$ cat src/rtl/stepper_pkg.sv
// Shared state encoding and position-flag codes for the stepper motion path.
// Also used by the coil-pattern driver.
package stepper_pkg;

    typedef enum logic [2:0] {
        IDLE   = 3'd0,
        ACCEL  = 3'd1,
        CRUISE = 3'd2,
        DECEL  = 3'd3,
        DONE   = 3'd4
    } state_t;

    localparam logic [1:0] FLAG_HOME  = 2'b00;
    localparam logic [1:0] FLAG_LIMIT = 2'b01;
    localparam logic [1:0] FLAG_MID   = 2'b10;

    function automatic logic [1:0] pos_flag(input int unsigned pos, input int unsigned limit);
        if (pos == 0) return FLAG_HOME;
        if (pos >= limit) return FLAG_LIMIT;
        return FLAG_MID;
    endfunction

endpackage

$ cat src/rtl/step_timer.sv
// Loadable step-period down-counter; o_expire_c is high for the single cycle
// in which the count sits at 1, so a load of N yields expiry N cycles later.
module step_timer #(
    parameter int unsigned P_PER_W = 16
) (
    input  logic               i_clk,
    input  logic               i_rst_n,
    input  logic               i_load,
    input  logic [P_PER_W-1:0] i_load_val,
    output logic               o_expire_c
);

    logic [P_PER_W-1:0] r_cnt;

    always_ff @(posedge i_clk or negedge i_rst_n) begin
        if (!i_rst_n) begin
            r_cnt <= '0;
        end else if (i_load) begin
            r_cnt <= i_load_val;
        end else if (r_cnt != '0) begin
            r_cnt <= r_cnt - P_PER_W'(1);
        end
    end

    assign o_expire_c = (r_cnt == P_PER_W'(1));

endmodule

$ cat src/rtl/stepper_move_ctrl.sv
// Absolute-position motion sequencer: accepts target commands and emits ramped
// step/dir pulses to the coil driver while tracking position and travel status.
module stepper_move_ctrl
    import stepper_pkg::*;
#(
    parameter int unsigned P_COUNT_LIMIT = 200,
    parameter int unsigned P_POS_W       = 8,
    parameter int unsigned P_PER_W       = 16,
    parameter int unsigned P_PER_START   = 1000,
    parameter int unsigned P_PER_MIN     = 200,
    parameter int unsigned P_PER_DELTA   = 100
) (
    input  logic               i_clk,
    input  logic               i_rst_n,
    input  logic               i_cmd_valid,
    output logic               o_cmd_ready,
    input  logic [P_POS_W-1:0] i_cmd_target,
    input  logic               i_abort,
    output logic               o_step,
    output logic               o_dir,
    output logic [P_POS_W-1:0] o_pos,
    output logic [1:0]         o_pos_flag,
    output logic               o_busy,
    output logic               o_done
);

    localparam logic [P_POS_W-1:0] C_LIMIT = P_POS_W'(P_COUNT_LIMIT);
    localparam logic [P_PER_W-1:0] C_START = P_PER_W'(P_PER_START);
    localparam logic [P_PER_W-1:0] C_MIN   = P_PER_W'(P_PER_MIN);
    localparam logic [P_PER_W-1:0] C_DELTA = P_PER_W'(P_PER_DELTA);

    state_t             r_state, w_state_nxt;
    logic [P_POS_W-1:0] r_pos, w_pos_nxt;
    logic [P_POS_W-1:0] r_rem, w_rem_nxt;
    logic [P_POS_W-1:0] r_ramp, w_ramp_nxt;
    logic [P_PER_W-1:0] r_per, w_per_nxt;
    logic               r_dir, w_dir_nxt;
    logic               r_step, w_step_nxt;
    logic               r_done, w_done_nxt;
    logic               r_busy, r_ready;
    logic [1:0]         r_flag;

    logic               w_zero_move;
    logic               w_load;
    logic [P_PER_W-1:0] w_load_val;
    logic               w_expire;
    logic               w_blocked;
    logic [P_POS_W-1:0] w_tgt;
    logic [P_POS_W-1:0] w_abort_cap;
    logic [P_PER_W-1:0] w_per_dn, w_per_up;

    step_timer #(.P_PER_W(P_PER_W)) u_timer (
        .i_clk      (i_clk),
        .i_rst_n    (i_rst_n),
        .i_load     (w_load),
        .i_load_val (w_load_val),
        .o_expire_c (w_expire)
    );

    // Next-state, datapath and output decode
    always_comb begin
        w_state_nxt = r_state;
        w_pos_nxt   = r_pos;
        w_rem_nxt   = r_rem;
        w_ramp_nxt  = r_ramp;
        w_per_nxt   = r_per;
        w_dir_nxt   = r_dir;
        w_step_nxt  = 1'b0;
        w_zero_move = 1'b0;
        w_load      = 1'b0;
        w_load_val  = C_START;
        w_abort_cap = '0;

        w_tgt     = (i_cmd_target > C_LIMIT) ? C_LIMIT : i_cmd_target;
        w_blocked = r_dir ? (r_pos >= C_LIMIT) : (r_pos == '0);
        w_per_dn  = (r_per > C_DELTA && (r_per - C_DELTA) > C_MIN) ? r_per - C_DELTA : C_MIN;
        w_per_up  = (r_per < C_START && (C_START - r_per) > C_DELTA) ? r_per + C_DELTA : C_START;

        unique case (r_state)
            IDLE: begin
                if (i_cmd_valid) begin
                    if (w_tgt == r_pos) begin
                        w_zero_move = 1'b1;
                    end else begin
                        w_dir_nxt   = (w_tgt > r_pos);
                        w_rem_nxt   = (w_tgt > r_pos) ? w_tgt - r_pos : r_pos - w_tgt;
                        w_ramp_nxt  = '0;
                        w_per_nxt   = C_START;
                        w_load      = 1'b1;
                        w_load_val  = C_START;
                        w_state_nxt = ACCEL;
                    end
                end
            end
            ACCEL, CRUISE, DECEL: begin
                if (w_expire) begin
                    // A step that would leave the travel range is suppressed and ends the move
                    if (w_blocked) begin
                        w_state_nxt = DONE;
                    end else begin
                        w_step_nxt = 1'b1;
                        w_pos_nxt  = r_dir ? r_pos + P_POS_W'(1) : r_pos - P_POS_W'(1);
                        w_rem_nxt  = r_rem - P_POS_W'(1);
                        if (r_state == ACCEL) begin
                            w_per_nxt  = w_per_dn;
                            w_ramp_nxt = (r_ramp == '1) ? r_ramp : r_ramp + P_POS_W'(1);
                        end else if (r_state == DECEL) begin
                            w_per_nxt  = w_per_up;
                            w_ramp_nxt = (r_ramp == '0) ? r_ramp : r_ramp - P_POS_W'(1);
                        end
                        if (w_rem_nxt == '0) begin
                            w_state_nxt = DONE;
                        end else if (r_state != DECEL && w_rem_nxt <= w_ramp_nxt) begin
                            w_state_nxt = DECEL;
                        end else if (r_state == ACCEL && w_per_nxt == C_MIN) begin
                            w_state_nxt = CRUISE;
                        end
                        w_load     = (w_rem_nxt != '0);
                        w_load_val = w_per_nxt;
                    end
                end
                // Abort keeps the step already being timed, then ramps down over the built-up ramp
                if (i_abort && w_state_nxt != DONE) begin
                    w_abort_cap = (w_ramp_nxt == '0) ? P_POS_W'(1) : w_ramp_nxt;
                    if (w_rem_nxt > w_abort_cap) w_rem_nxt = w_abort_cap;
                    w_state_nxt = DECEL;
                end
            end
            DONE: begin
                w_state_nxt = IDLE;
            end
            default: begin
                w_state_nxt = IDLE;
            end
        endcase

        w_done_nxt = (w_state_nxt == DONE) || w_zero_move;
    end

    always_ff @(posedge i_clk or negedge i_rst_n) begin
        if (!i_rst_n) begin
            r_state <= IDLE;
            r_pos   <= '0;
            r_rem   <= '0;
            r_ramp  <= '0;
            r_per   <= C_START;
            r_dir   <= 1'b1;
            r_step  <= 1'b0;
            r_done  <= 1'b0;
            r_busy  <= 1'b0;
            r_ready <= 1'b1;
            r_flag  <= FLAG_HOME;
        end else begin
            r_state <= w_state_nxt;
            r_pos   <= w_pos_nxt;
            r_rem   <= w_rem_nxt;
            r_ramp  <= w_ramp_nxt;
            r_per   <= w_per_nxt;
            r_dir   <= w_dir_nxt;
            r_step  <= w_step_nxt;
            r_done  <= w_done_nxt;
            r_busy  <= (w_state_nxt != IDLE);
            r_ready <= (w_state_nxt == IDLE);
            r_flag  <= pos_flag(32'(w_pos_nxt), P_COUNT_LIMIT);
        end
    end

    assign o_cmd_ready = r_ready;
    assign o_step      = r_step;
    assign o_dir       = r_dir;
    assign o_pos       = r_pos;
    assign o_pos_flag  = r_flag;
    assign o_busy      = r_busy;
    assign o_done      = r_done;

endmodule

$ cat config.mk
export PLATFORM = ihp-sg13g2
export DESIGN_NAME = stepper_move_ctrl
export DESIGN_NICKNAME = d
export VERILOG_FILES = /design/src/rtl/stepper_pkg.sv /design/src/rtl/step_timer.sv /design/src/rtl/stepper_move_ctrl.sv
export SDC_FILE = /design/constraint.sdc
export NUM_CORES = 1
export LEC_CHECK = 0
export BUFFER_PORTS_ARGS = -buffer_cell sg13g2_buf_2
export CAP_MARGIN = 5
export CORE_MARGIN = 22
export CORE_UTILIZATION = 44
export CTS_BUF_LIST = sg13g2_buf_8
export DETAILED_ROUTE_END_ITERATION = 12
export GPL_TIMING_DRIVEN = 0
export HOLD_SLACK_MARGIN = 0.06
export PLACE_DENSITY = 0.72
export SLEW_MARGIN = 10
export SYNTH_ARGS = -nofsm -noshare
export SYNTH_HDL_FRONTEND = slang
export SYNTH_SLANG_ARGS = --single-unit
$ cat constraint.sdc
create_clock -name i_clk -period 2.2 [get_ports i_clk]
set_clock_uncertainty 0.1 [all_clocks]
set_input_delay 0.11 -clock i_clk [delete_from_list [all_inputs] [get_ports i_clk]]
set_output_delay 0.11 -clock i_clk [all_outputs]
set_load 0.1 [all_outputs]
==> results of run 1 <==
[layout by cell type (no fill, tap or decap), types with 4 or more instances in the layout]
master	n
and3_1	15
a21oi_2	12
nand2_1	72
dfrbpq_2	17
or4_1	6
nand3b_1	7
inv_1	56
mux2_1	10
nor2b_2	4
and4_1	6
nor4_1	12
nor2b_1	22
nor4_2	12
nor2_2	13
a221oi_1	23
buf_1	175
nand2_2	15
o21ai_1	105
a21oi_1	55
xnor2_1	25
nor2_1	94
nand4_1	15
and2_1	32
a22oi_1	32
buf_4	25
nand2b_1	26
buf_2	69
xor2_1	9
or2_1	15
nor3_2	10
a21o_1	23
nand3_1	52
or3_1	6
dfrbpq_1	49
buf_8	39
nor3_1	36
buf_16	7
[metrics by stage]
stage	cell area, sq um	worst slack [ns]	std cells	TNS (ns)	utilization, %
2_1_floorplan	12200	-0.0237	974	-0.0237	-
3_3_place_gp	12400	-0.374	994	-4.54	46.0
3_5_place_dp	12900	-0.868	1060	-23.47	47.8
4_1_cts	14500	-0.146	1173	-0.964	53.8
5_1_grt	15000	-0.382	1212	-3.38	55.5
6_report	15000	-0.273	1212	-2.08	55.5
[report_power, final]
group          internal [mW]  switching (mW)
Sequential              1.86           0.105
Clock                  0.581           0.402
Combinational          0.996            1.16
[flip-flops by register name, summed over array words and instances, names as in the netlist]
register and cells:
r_per 16, u_timer.r_cnt 16, o_pos 8, r_ramp 8, r_rem 8, r_state 3, o_pos_flag 2, o_busy 1
o_cmd_ready 1, o_dir 1, o_done 1, o_step 1
[routing by layer]
layer / GRT usage, % / up-vias
Metal3: 15.0 / 533
Metal1: - / 3931
Metal4: 1.09 / 18
Metal2: 23.3 / 3847
Metal5: 0 / -
[cells in the mapped netlist (26+ instances only)]
master and instances:
buf_1 51, nand2_1 84, inv_1 44, nor2_1 106, nand2b_1 26, o21ai_1 105
dfrbpq_1 66, nor3_1 42, a21oi_1 64, and2_1 32, nand3_1 52, a22oi_1 32
[final cells by class]
| type | count | area, sq um | share of cell area (%) |
|---|---|---|---|
| Buffer | 79 | 985 | 6.57 |
| Clock inverter | 14 | 76.2 | 0.508 |
| Sequential cell | 66 | 3260 | 21.8 |
| Multi-Input combinational cell | 771 | 7890 | 52.6 |
| Clock buffer | 17 | 401 | 2.67 |
| Timing Repair Buffer | 220 | 2130 | 14.2 |
| Inverter | 45 | 250 | 1.67 |
[logic make-up (layout without fill, tap and decap cells)]
logic type             Yosys count  after routing  share of synthesized area [%]
AND/OR/NAND/NOR                474            474                           35.6
multiplexers                    12             12                           2.11
flip-flops                      66             66                           26.5
XOR/XNOR                        34             34                           4.05
AO/OA/AOI/OAI                  251            251                           21.0
buffers and inverters          137            375                           10.8
[worst paths after layout]
path	start	endpoint	slack (ns)	cells past startpoint
worst min register to register	r_per[15]	r_per[15]	0.20	2
worst max register to register	o_pos[5]	r_rem[6]	-0.27	16
worst min-delay path	i_abort	r_rem[5]	0.19	5
max in group asynchronous	i_rst_n	o_pos[5]	1.23	4
min in group asynchronous	i_rst_n	r_per[3]	0.28	3
worst max-delay path	o_pos[5]	r_rem[6]	-0.27	16
[critical path, stage by stage, from the launching register on]
cell	delay (ns)
dfrbpq_2	0.19
buf_8	0.08
buf_16	0.07
nor3_2	0.12
nor2_2	0.09
buf_2	0.10
or4_1	0.23
buf_8	0.10
o21ai_1	0.19
buf_1	0.13
a21oi_1	0.08
or4_1	0.21
a221oi_1	0.10
o21ai_1	0.14
a21oi_2	0.15
nor2_2	0.06
a221oi_1	0.16
[repair_timing]
item | 4_1_cts | 5_1_grt
hold buffers | 1 | 0
pin swaps | 70 | 53
hold endpoints to repair | 1 | 0
setup buffers | 93 | 46
endpoints found under the setup margin | 55 | 49
resized for setup | 116 | 44
==> impl_metrics.toml, run 1 <==
[timing]
tightest_slew_ns = 0.471
setup_viol = 10
hold_viol = 0
drv_fanout = 1
period_share_pct = 112
rsz0062_at_grt = "yes"
holdWs_ns = 0.193
slew_headroom_pct = 81.2
max_freq_mhz = 404
layout_setup_ws_ns = -0.273
slew_viol_final = 0
finalCriticalPeriod_ns = 2.47

[grt]
grt_max_degree = 17
grt_pass1_vias = 7652
antenna_found_initial = 0
grt_pass1_wl_microns = 49900
grt_use_total_pct = 9.60
grt_overflow_total = 0

[placement]
dp_hpwl_microns = 23900
io_buffers = 20
place.gp.congestion = 0.514

[final_layout]
n_fill_cell = 1549
nets = 1212
diodes = 0
drive_gt1_share_pct = 19.1
syn_to_final_growth_pct = 22.9

[routing]
routed-wl-metal3_microns = 14600
wl_metal4_microns = 3750
viasPerCell = 6.87
wirelength_metal2_microns = 15000
drt-total-wl_microns = 33400
ant_nets = 0
vias = 8329
first_pass_iters = 5
avgRoutedWirePerCell_microns = 27.5
drtIter0Drc = 698
remaining_drc_errors = 0
highest_layer = "Metal5"

[die]
tap_cells = 0
die_y_microns = 211
ioPinCount = 27
start_util_pct = 45.2
rows = 43
core_sq_um = 27000
die_x_microns = 211
die_area_sq_um = 44300

[worst_setup_path]
cp_data_required_time_ns = 2.17
endpoint_kind = "flop"
crit_type = "flop to flop"
crit_arrival_ns = 2.44
worst_setup_path_start_kind = "flop"
crit_path_max_fanout = 8

[run_status]
violations = "fanout limit, setup timing"
status = "finished with violations"

[synth]
yosysTopAreaCellShare_pct = 26.5
synth_seq_area_share_pct = 26.5
syn_nets = 986
syn_area_sq_um = 12200
synth-seq-cells = 66
synth_cell_types = 40
yosysTopAreaCell = "dfrbpq_1"
postSynthAreaPerCell_sq_um = 12.5
ys_top_cells_by_area = "dfrbpq_1 (27%), o21ai_1 (7.8%), nor2_1 (6.3%)"
synth_cells = 974
ys.flop_type = "dfrbpq_1"
ys.warnings.count = 1

[cts]
root_buffer = "buf_8"
tritoncts = "built"
htree_levels = 4
clk_path_buf_depth = 2
clock_latency_ns = 0.23
numCtsBuffers = 17
path_clk_slew_ns = 0.03
cts.sink_count = 66

[worst_hold_path]
hold_path.class = "primary input to flop"

[job]
maxCapViolCount = 0

[power_and_ir_drop]
ir_drop_uv = 7490
powerDensity_nw_per_um2 = 341
leakagePower_nw = 843
p_total_mw = 5.11
Note: power is estimated with default switching activity, not from simulation.
==> run 2, diff against run 1 <==
--- a/config.mk
+++ b/config.mk
@@ -7,7 +7,7 @@
 export LEC_CHECK = 0
 export BUFFER_PORTS_ARGS = -buffer_cell sg13g2_buf_2
 export CAP_MARGIN = 5
-export CORE_MARGIN = 22
+export CORE_MARGIN = 18
 export CORE_UTILIZATION = 44
 export CTS_BUF_LIST = sg13g2_buf_8
 export DETAILED_ROUTE_END_ITERATION = 12
==> constraint.sdc (replaced) <==
create_clock -name i_clk -period 2.2 [get_ports i_clk]
set_clock_uncertainty 0.1 [all_clocks]
set_input_delay 0.33 -clock i_clk [delete_from_list [all_inputs] [get_ports i_clk]]
set_output_delay 0.33 -clock i_clk [all_outputs]
set_load 0.1 [all_outputs]
==> impl_metrics.toml, run 2 (same netlist as run 1, synthesis figures left out) <==
[placement]
place.gp.congestion = 0.505
io_buffers = 20
place_ws_ns = -0.875
dp_hpwl_microns = 23900

[routing]
viasPerCell = 6.79
drtIter0Drc = 686
first_pass_iters = 4
drt-total-wl_microns = 33800
vias = 8399
remaining_drc_errors = 0
avgRoutedWirePerCell_microns = 27.3
ant_nets = 0

[grt]
grt.metal4_usage_pct = 0.842
grt_overflow_total = 0
use_metal3_pct = 16.5
grt_use_total_pct = 10.9
grt_pass1_wl_microns = 52300
grt_pass1_vias = 7945
antenna_found_initial = 0
grt_max_degree = 17
grt-busiest-layer = "Metal2"
grt_util_metal2_pct = 27.4

[final_layout]
nets = 1236
seq_area_sq_um = 3270
syn_to_final_growth_pct = 26.5
mostFrequentLayoutCells = "buf_1 (189), o21ai_1 (105), nor2_1 (93)"
n_fill_cell = 1480
drive_gt1_share_pct = 21.0
reg_top3 = "r_per: 16 flops, u_timer.r_cnt: 16 flops"
diodes = 0
final_common_cell = "buf_1"
multi_input_area_sq_um = 7970

[cts]
tritoncts = "built"
root_buffer = "buf_8"
clock_latency_ns = 0.23
htree_levels = 4
path_clk_slew_ns = 0.03
cts.sink_count = 66
cts_hold_buf = 0
numCtsBuffers = 17
clk_path_buf_depth = 2

[worst_setup_path]
crit_type = "flop to flop"
crit_slowest_cell = "nor4_2"
crit_path_max_fanout = 6
rrSetupSlack_ns = -0.30
r2r_cells = 18
r2r-start = "u_timer.r_cnt[2]"
cpMostUsedCell = "buf_8"
path_cells = "nor4_2 > buf_1 > nand2_2 > buf_8 > buf_8 > nor4_2 > buf_2 > buf_8 > nand2_1 > xnor2_1 > and2_1 > nor4_1 > and3_1 > buf_2 > a21oi_2 > buf_8 > o21ai_1 > nand3b_1"
cp_data_required_time_ns = 2.20
worst_setup_path_start_kind = "flop"
crit_arrival_ns = 2.51
max_stage_delay_ns = 0.19
endpoint_kind = "flop"
r2r_end = "r_rem[2]"

[run_status]
violations = "fanout limit, setup timing"
status = "finished with violations"

[timing]
slew_viol_final = 0
drv_fanout = 1
layout_setup_ws_ns = -0.301
slew_headroom_pct = 82.0
period_share_pct = 114
max_freq_mhz = 400
holdWs_ns = 0.201
finalCriticalPeriod_ns = 2.50
setup_viol = 11
hold_viol = 0
fin_setup_tns_ns = -2.31
rsz0062_at_grt = "yes"
tightest_slew_ns = 0.451

[job]
maxCapViolCount = 0

[die]
die_x_microns = 203
ioPinCount = 27
core_sq_um = 27000
start_util_pct = 45.2
rows = 43
tap_cells = 0
die_area_sq_um = 41000
die_y_microns = 203

[worst_hold_path]
worstHoldEndpoint = "r_per[15]"
hold_depth = 2
hp-start = "r_per[15]"
hold_path.class = "flop to flop"

[power_and_ir_drop]
powerDensity_nw_per_um2 = 331
leakagePower_nw = 834
ir_drop_uv = 32300
p_total_mw = 5.10
-- run 2: cell count changes in the layout (fill, tap and decap cells not counted), moves of 2 or more --
cell	change
and2_1	-2
and2_2	+2
buf_1	+14
buf_16	-2
buf_2	-2
buf_8	+16
dfrbpq_1	-2
dfrbpq_2	+2
nor3_1	-8
nor3_2	+8
-- run 2: worst max path at each step --
| stage | cells past startpoint | to | start |
|---|---|---|---|
| after floorplan | 14 | r_rem[5] | o_pos[7] |
| after CTS | 14 | r_rem[5] | u_timer.r_cnt[3] |
| final | 18 | r_rem[2] | u_timer.r_cnt[2] |
| after global placement | 15 | r_rem[5] | u_timer.r_cnt[0] |
| after global routing | 19 | r_rem[3] | u_timer.r_cnt[2] |
| after detailed placement | 18 | r_rem[5] | o_pos[5] |
-- run 2: final cells by class --
type | instances | area share, %
clock inverters | 15 | 0.529
flip-flops and latches | 66 | 21.2
plain buffers | 72 | 6.02
inverters | 45 | 1.66
clock buffers | 17 | 2.60
multi-input cells | 771 | 51.7
repair buffers | 251 | 16.3
-- run 2: routing by layer --
metal   up-vias  wire [microns]
Metal1     3985               -
Metal2     3900           15800
Metal3      506           14700
Metal4        8            3330
Metal5        -              60
-- run 2: stage by stage --
step,std cells,util (%),instance area [sq um]
6_report,1237,57.2,15400
5_1_grt,1237,57.2,15400
4_1_cts,1224,55.7,15000
3_5_place_dp,1059,47.9,12900
3_3_place_gp,994,46.1,12500
2_1_floorplan,974,-,12300
-- run 2: critical path: cells and delay by family, from the launching register on --
kind	cells	cell delay, ns
xor gates and xnor gates	1	0.14
and+or+nand+nor	8	1.04
AOI/OAI and AO/OA	2	0.19
DFF	1	0.18
buffers and inverters	7	0.70
-- run 2: power breakdown --
group / internal, mW / switching [mW]
Combinational: 0.993 / 1.17
Sequential: 1.87 / 0.0970
Clock: 0.582 / 0.389
Total: 3.44 / 1.66
-- run 2: timing repair --
item	4_1_cts	5_1_grt
setup buffers	150	38
pin swaps	84	51
setup endpoints to repair	55	52
gates resized for setup	148	64
==> run 3, diff against run 2 <==
--- a/config.mk
+++ b/config.mk
@@ -5,6 +5,7 @@
 export SDC_FILE = /design/constraint.sdc
 export NUM_CORES = 1
 export LEC_CHECK = 0
+export ABC_AREA = 1
 export BUFFER_PORTS_ARGS = -buffer_cell sg13g2_buf_2
 export CAP_MARGIN = 5
 export CORE_MARGIN = 18
@@ -13,7 +14,7 @@
 export DETAILED_ROUTE_END_ITERATION = 12
 export GPL_TIMING_DRIVEN = 0
 export HOLD_SLACK_MARGIN = 0.06
-export PLACE_DENSITY = 0.72
+export PLACE_DENSITY = 0.73
 export SLEW_MARGIN = 10
 export SYNTH_ARGS = -nofsm -noshare
 export SYNTH_HDL_FRONTEND = slang
==> impl_metrics.toml, run 3 <==
[worst_setup_path]
r2r_cells = 32
r2r-start = "r_state[2]"
crit_arrival_ns = 2.67
crit_path_max_fanout = 8
path_buf_inv = 11
endpoint_kind = "flop"
rrSetupSlack_ns = -0.47
crit_slowest_cell = "dfrbpq_2"
cpMostUsedCell = "nand2_2"
worst_setup_path_start_kind = "flop"
path_delay_family = "simple AND/OR/NAND/NOR gates"
crit_type = "flop to flop"
max_stage_delay_ns = 0.20
r2r_end = "r_ramp[0]"
cp_data_required_time_ns = 2.20

[timing]
layout_setup_ws_ns = -0.475
drv_fanout = 1
slew_headroom_pct = 89.0
slew_viol_final = 0
tightest_slew_ns = 0.275
holdWs_ns = 0.195
max_freq_mhz = 374
rsz0062_at_grt = "yes"
setup_viol = 20
hold_viol = 0
period_share_pct = 122
finalCriticalPeriod_ns = 2.67

[synth]
postSynthAreaPerCell_sq_um = 11.6
ys.flop_type = "dfrbpq_1"
syn_area_sq_um = 10300
synth_seq_area_share_pct = 31.5
synth-seq-cells = 66
synth-compound-area-share_pct = 15.1
ys.warnings.count = 1
synthXorXnorAreaFrac_pct = 5.23
synth_cells = 882
ys_top_cells_by_area = "dfrbpq_1 (31%), nand2_1 (12%), o21ai_1 (7.2%)"
synthTopCellsByCount = "nand2_1 (166), inv_1 (117), nor2_1 (95)"
yosysTopAreaCellShare_pct = 31.5
synth_cell_types = 33
yosysMostFrequentCell = "nand2_1"
synth_comb_area_leader = "simple AND/OR/NAND/NOR gates"
synth.area.mux_share_pct = 0.177
yosysTopAreaCell = "dfrbpq_1"
synth_simple_gate_area_share_pct = 38.0
syn_nets = 894

[routing]
ant_nets = 0
vias = 6405
first_pass_iters = 5
remaining_drc_errors = 0
viasPerCell = 6.14
avgRoutedWirePerCell_microns = 22.2
drtIter0Drc = 433
drt-total-wl_microns = 23200

[run_status]
violations = "fanout limit, setup timing"
status = "finished with violations"

[cts]
numCtsBuffers = 17
tritoncts = "built"
root_buffer = "buf_8"
clock_latency_ns = 0.23
clk_path_buf_depth = 2
cts_hold_buf = 0
htree_levels = 4
cts.sink_count = 66
path_clk_slew_ns = 0.03

[placement]
place.gp.congestion = 0.499
io_buffers = 25
dp_hpwl_microns = 17100
dpl.cell_count = 938

[grt]
grt_use_total_pct = 8.60
grt_overflow_total = 0
grt_pass1_wl_microns = 36400
antenna_found_initial = 0
grt_pass1_vias = 6026
grt_max_degree = 17

[die]
start_util_pct = 44.7
die_x_microns = 189
core_sq_um = 23000
tap_cells = 0
rows = 40
die_y_microns = 189
die_area_sq_um = 35600
ioPinCount = 27

[final_layout]
multi_input_area_sq_um = 6170
mostFrequentLayoutCells = "nand2_1 (155), inv_1 (120), buf_1 (92)"
final_cells = 1044
syn_to_final_growth_pct = 20.0
drive_gt1_share_pct = 18.7
reg_top3 = "r_per: 16 flops, u_timer.r_cnt: 16 flops"
seq_area_sq_um = 3260
nets = 1043
diodes = 0
final_common_cell = "nand2_1"
n_fill_cell = 1353

[worst_hold_path]
hold_depth = 1
hp-start = "r_per[1]"
hold_path.class = "flop to flop"
worstHoldEndpoint = "r_per[1]"

[power_and_ir_drop]
leakagePower_nw = 739
powerDensity_nw_per_um2 = 251
ir_drop_uv = 6390

[job]
maxCapViolCount = 0
## run 3: per-layer routing
| layer | vias up | share of wire [%] | wire length [microns] | GRT usage (%) |
|---|---|---|---|---|
| Metal1 | 3218 | - | - | - |
| Metal2 | 2938 | 51 | 11800 | 21.6 |
| Metal3 | 236 | 43 | 9930 | 13.3 |
| Metal4 | 13 | 5.9 | 1380 | 0.475 |
| Metal5 | - | 0.22 | 50 | 0 |
## run 3: cells by family after synthesis
kind of cell              after synthesis
muxes                                   1
xor gates and xnor gates               37
AOI/OAI and AO/OA                     161
buffers and inverters                 154
and+or+nand+nor                       463
DFF                                    66
## run 3: worst max path at each step
stage | end | cells past startpoint | slack [ns] | startpoint
after global placement | r_ramp[0] | 28 | -0.49 | r_ramp[1]
after detailed placement | r_ramp[0] | 31 | -1.06 | r_state[2]
final | r_ramp[0] | 32 | -0.47 | r_state[2]
after floorplan | r_ramp[3] | 28 | -0.14 | r_ramp[1]
after global routing | r_ramp[6] | 33 | -0.62 | r_state[2]
after CTS | r_ramp[0] | 31 | -0.38 | r_ramp[1]
## run 3: layout make-up
type | count | share of cell area (%)
clock buffer | 17 | 3.25
clock inverter | 15 | 0.662
buffer | 31 | 3.15
inverter | 121 | 5.66
sequential | 66 | 26.4
multi-input combinational | 662 | 50.0
timing repair buffer | 132 | 10.8
## run 3: repair_timing
item / in CTS / in global routing
resized for setup: 48 / 52
pin swaps: 26 / 38
setup endpoints to repair: 52 / 54
setup buffers: 45 / 36
## run 3: metrics by stage
step                      worst slack, ns  TNS (ns)  instance area (sq um)  power (mW)  utilization, %
after floorplan                    -0.138     -1.98                  10400        2.02               -
after global placement             -0.488    -12.57                  10600        2.10            46.0
after detailed placement            -1.06    -24.92                  10800        2.11            47.0
after CTS                          -0.380     -6.31                  11900        3.09            51.6
after global routing               -0.620    -12.68                  12300        3.22            53.6
final                              -0.475     -7.94                  12300        3.10            53.6
## run 3: power by group
part / switching [mW] / internal [mW] / total, mW
combinational: 0.206 / 0.162 / 0.368
sequential: 0.0601 / 1.70 / 1.76
clock: 0.388 / 0.582 / 0.971
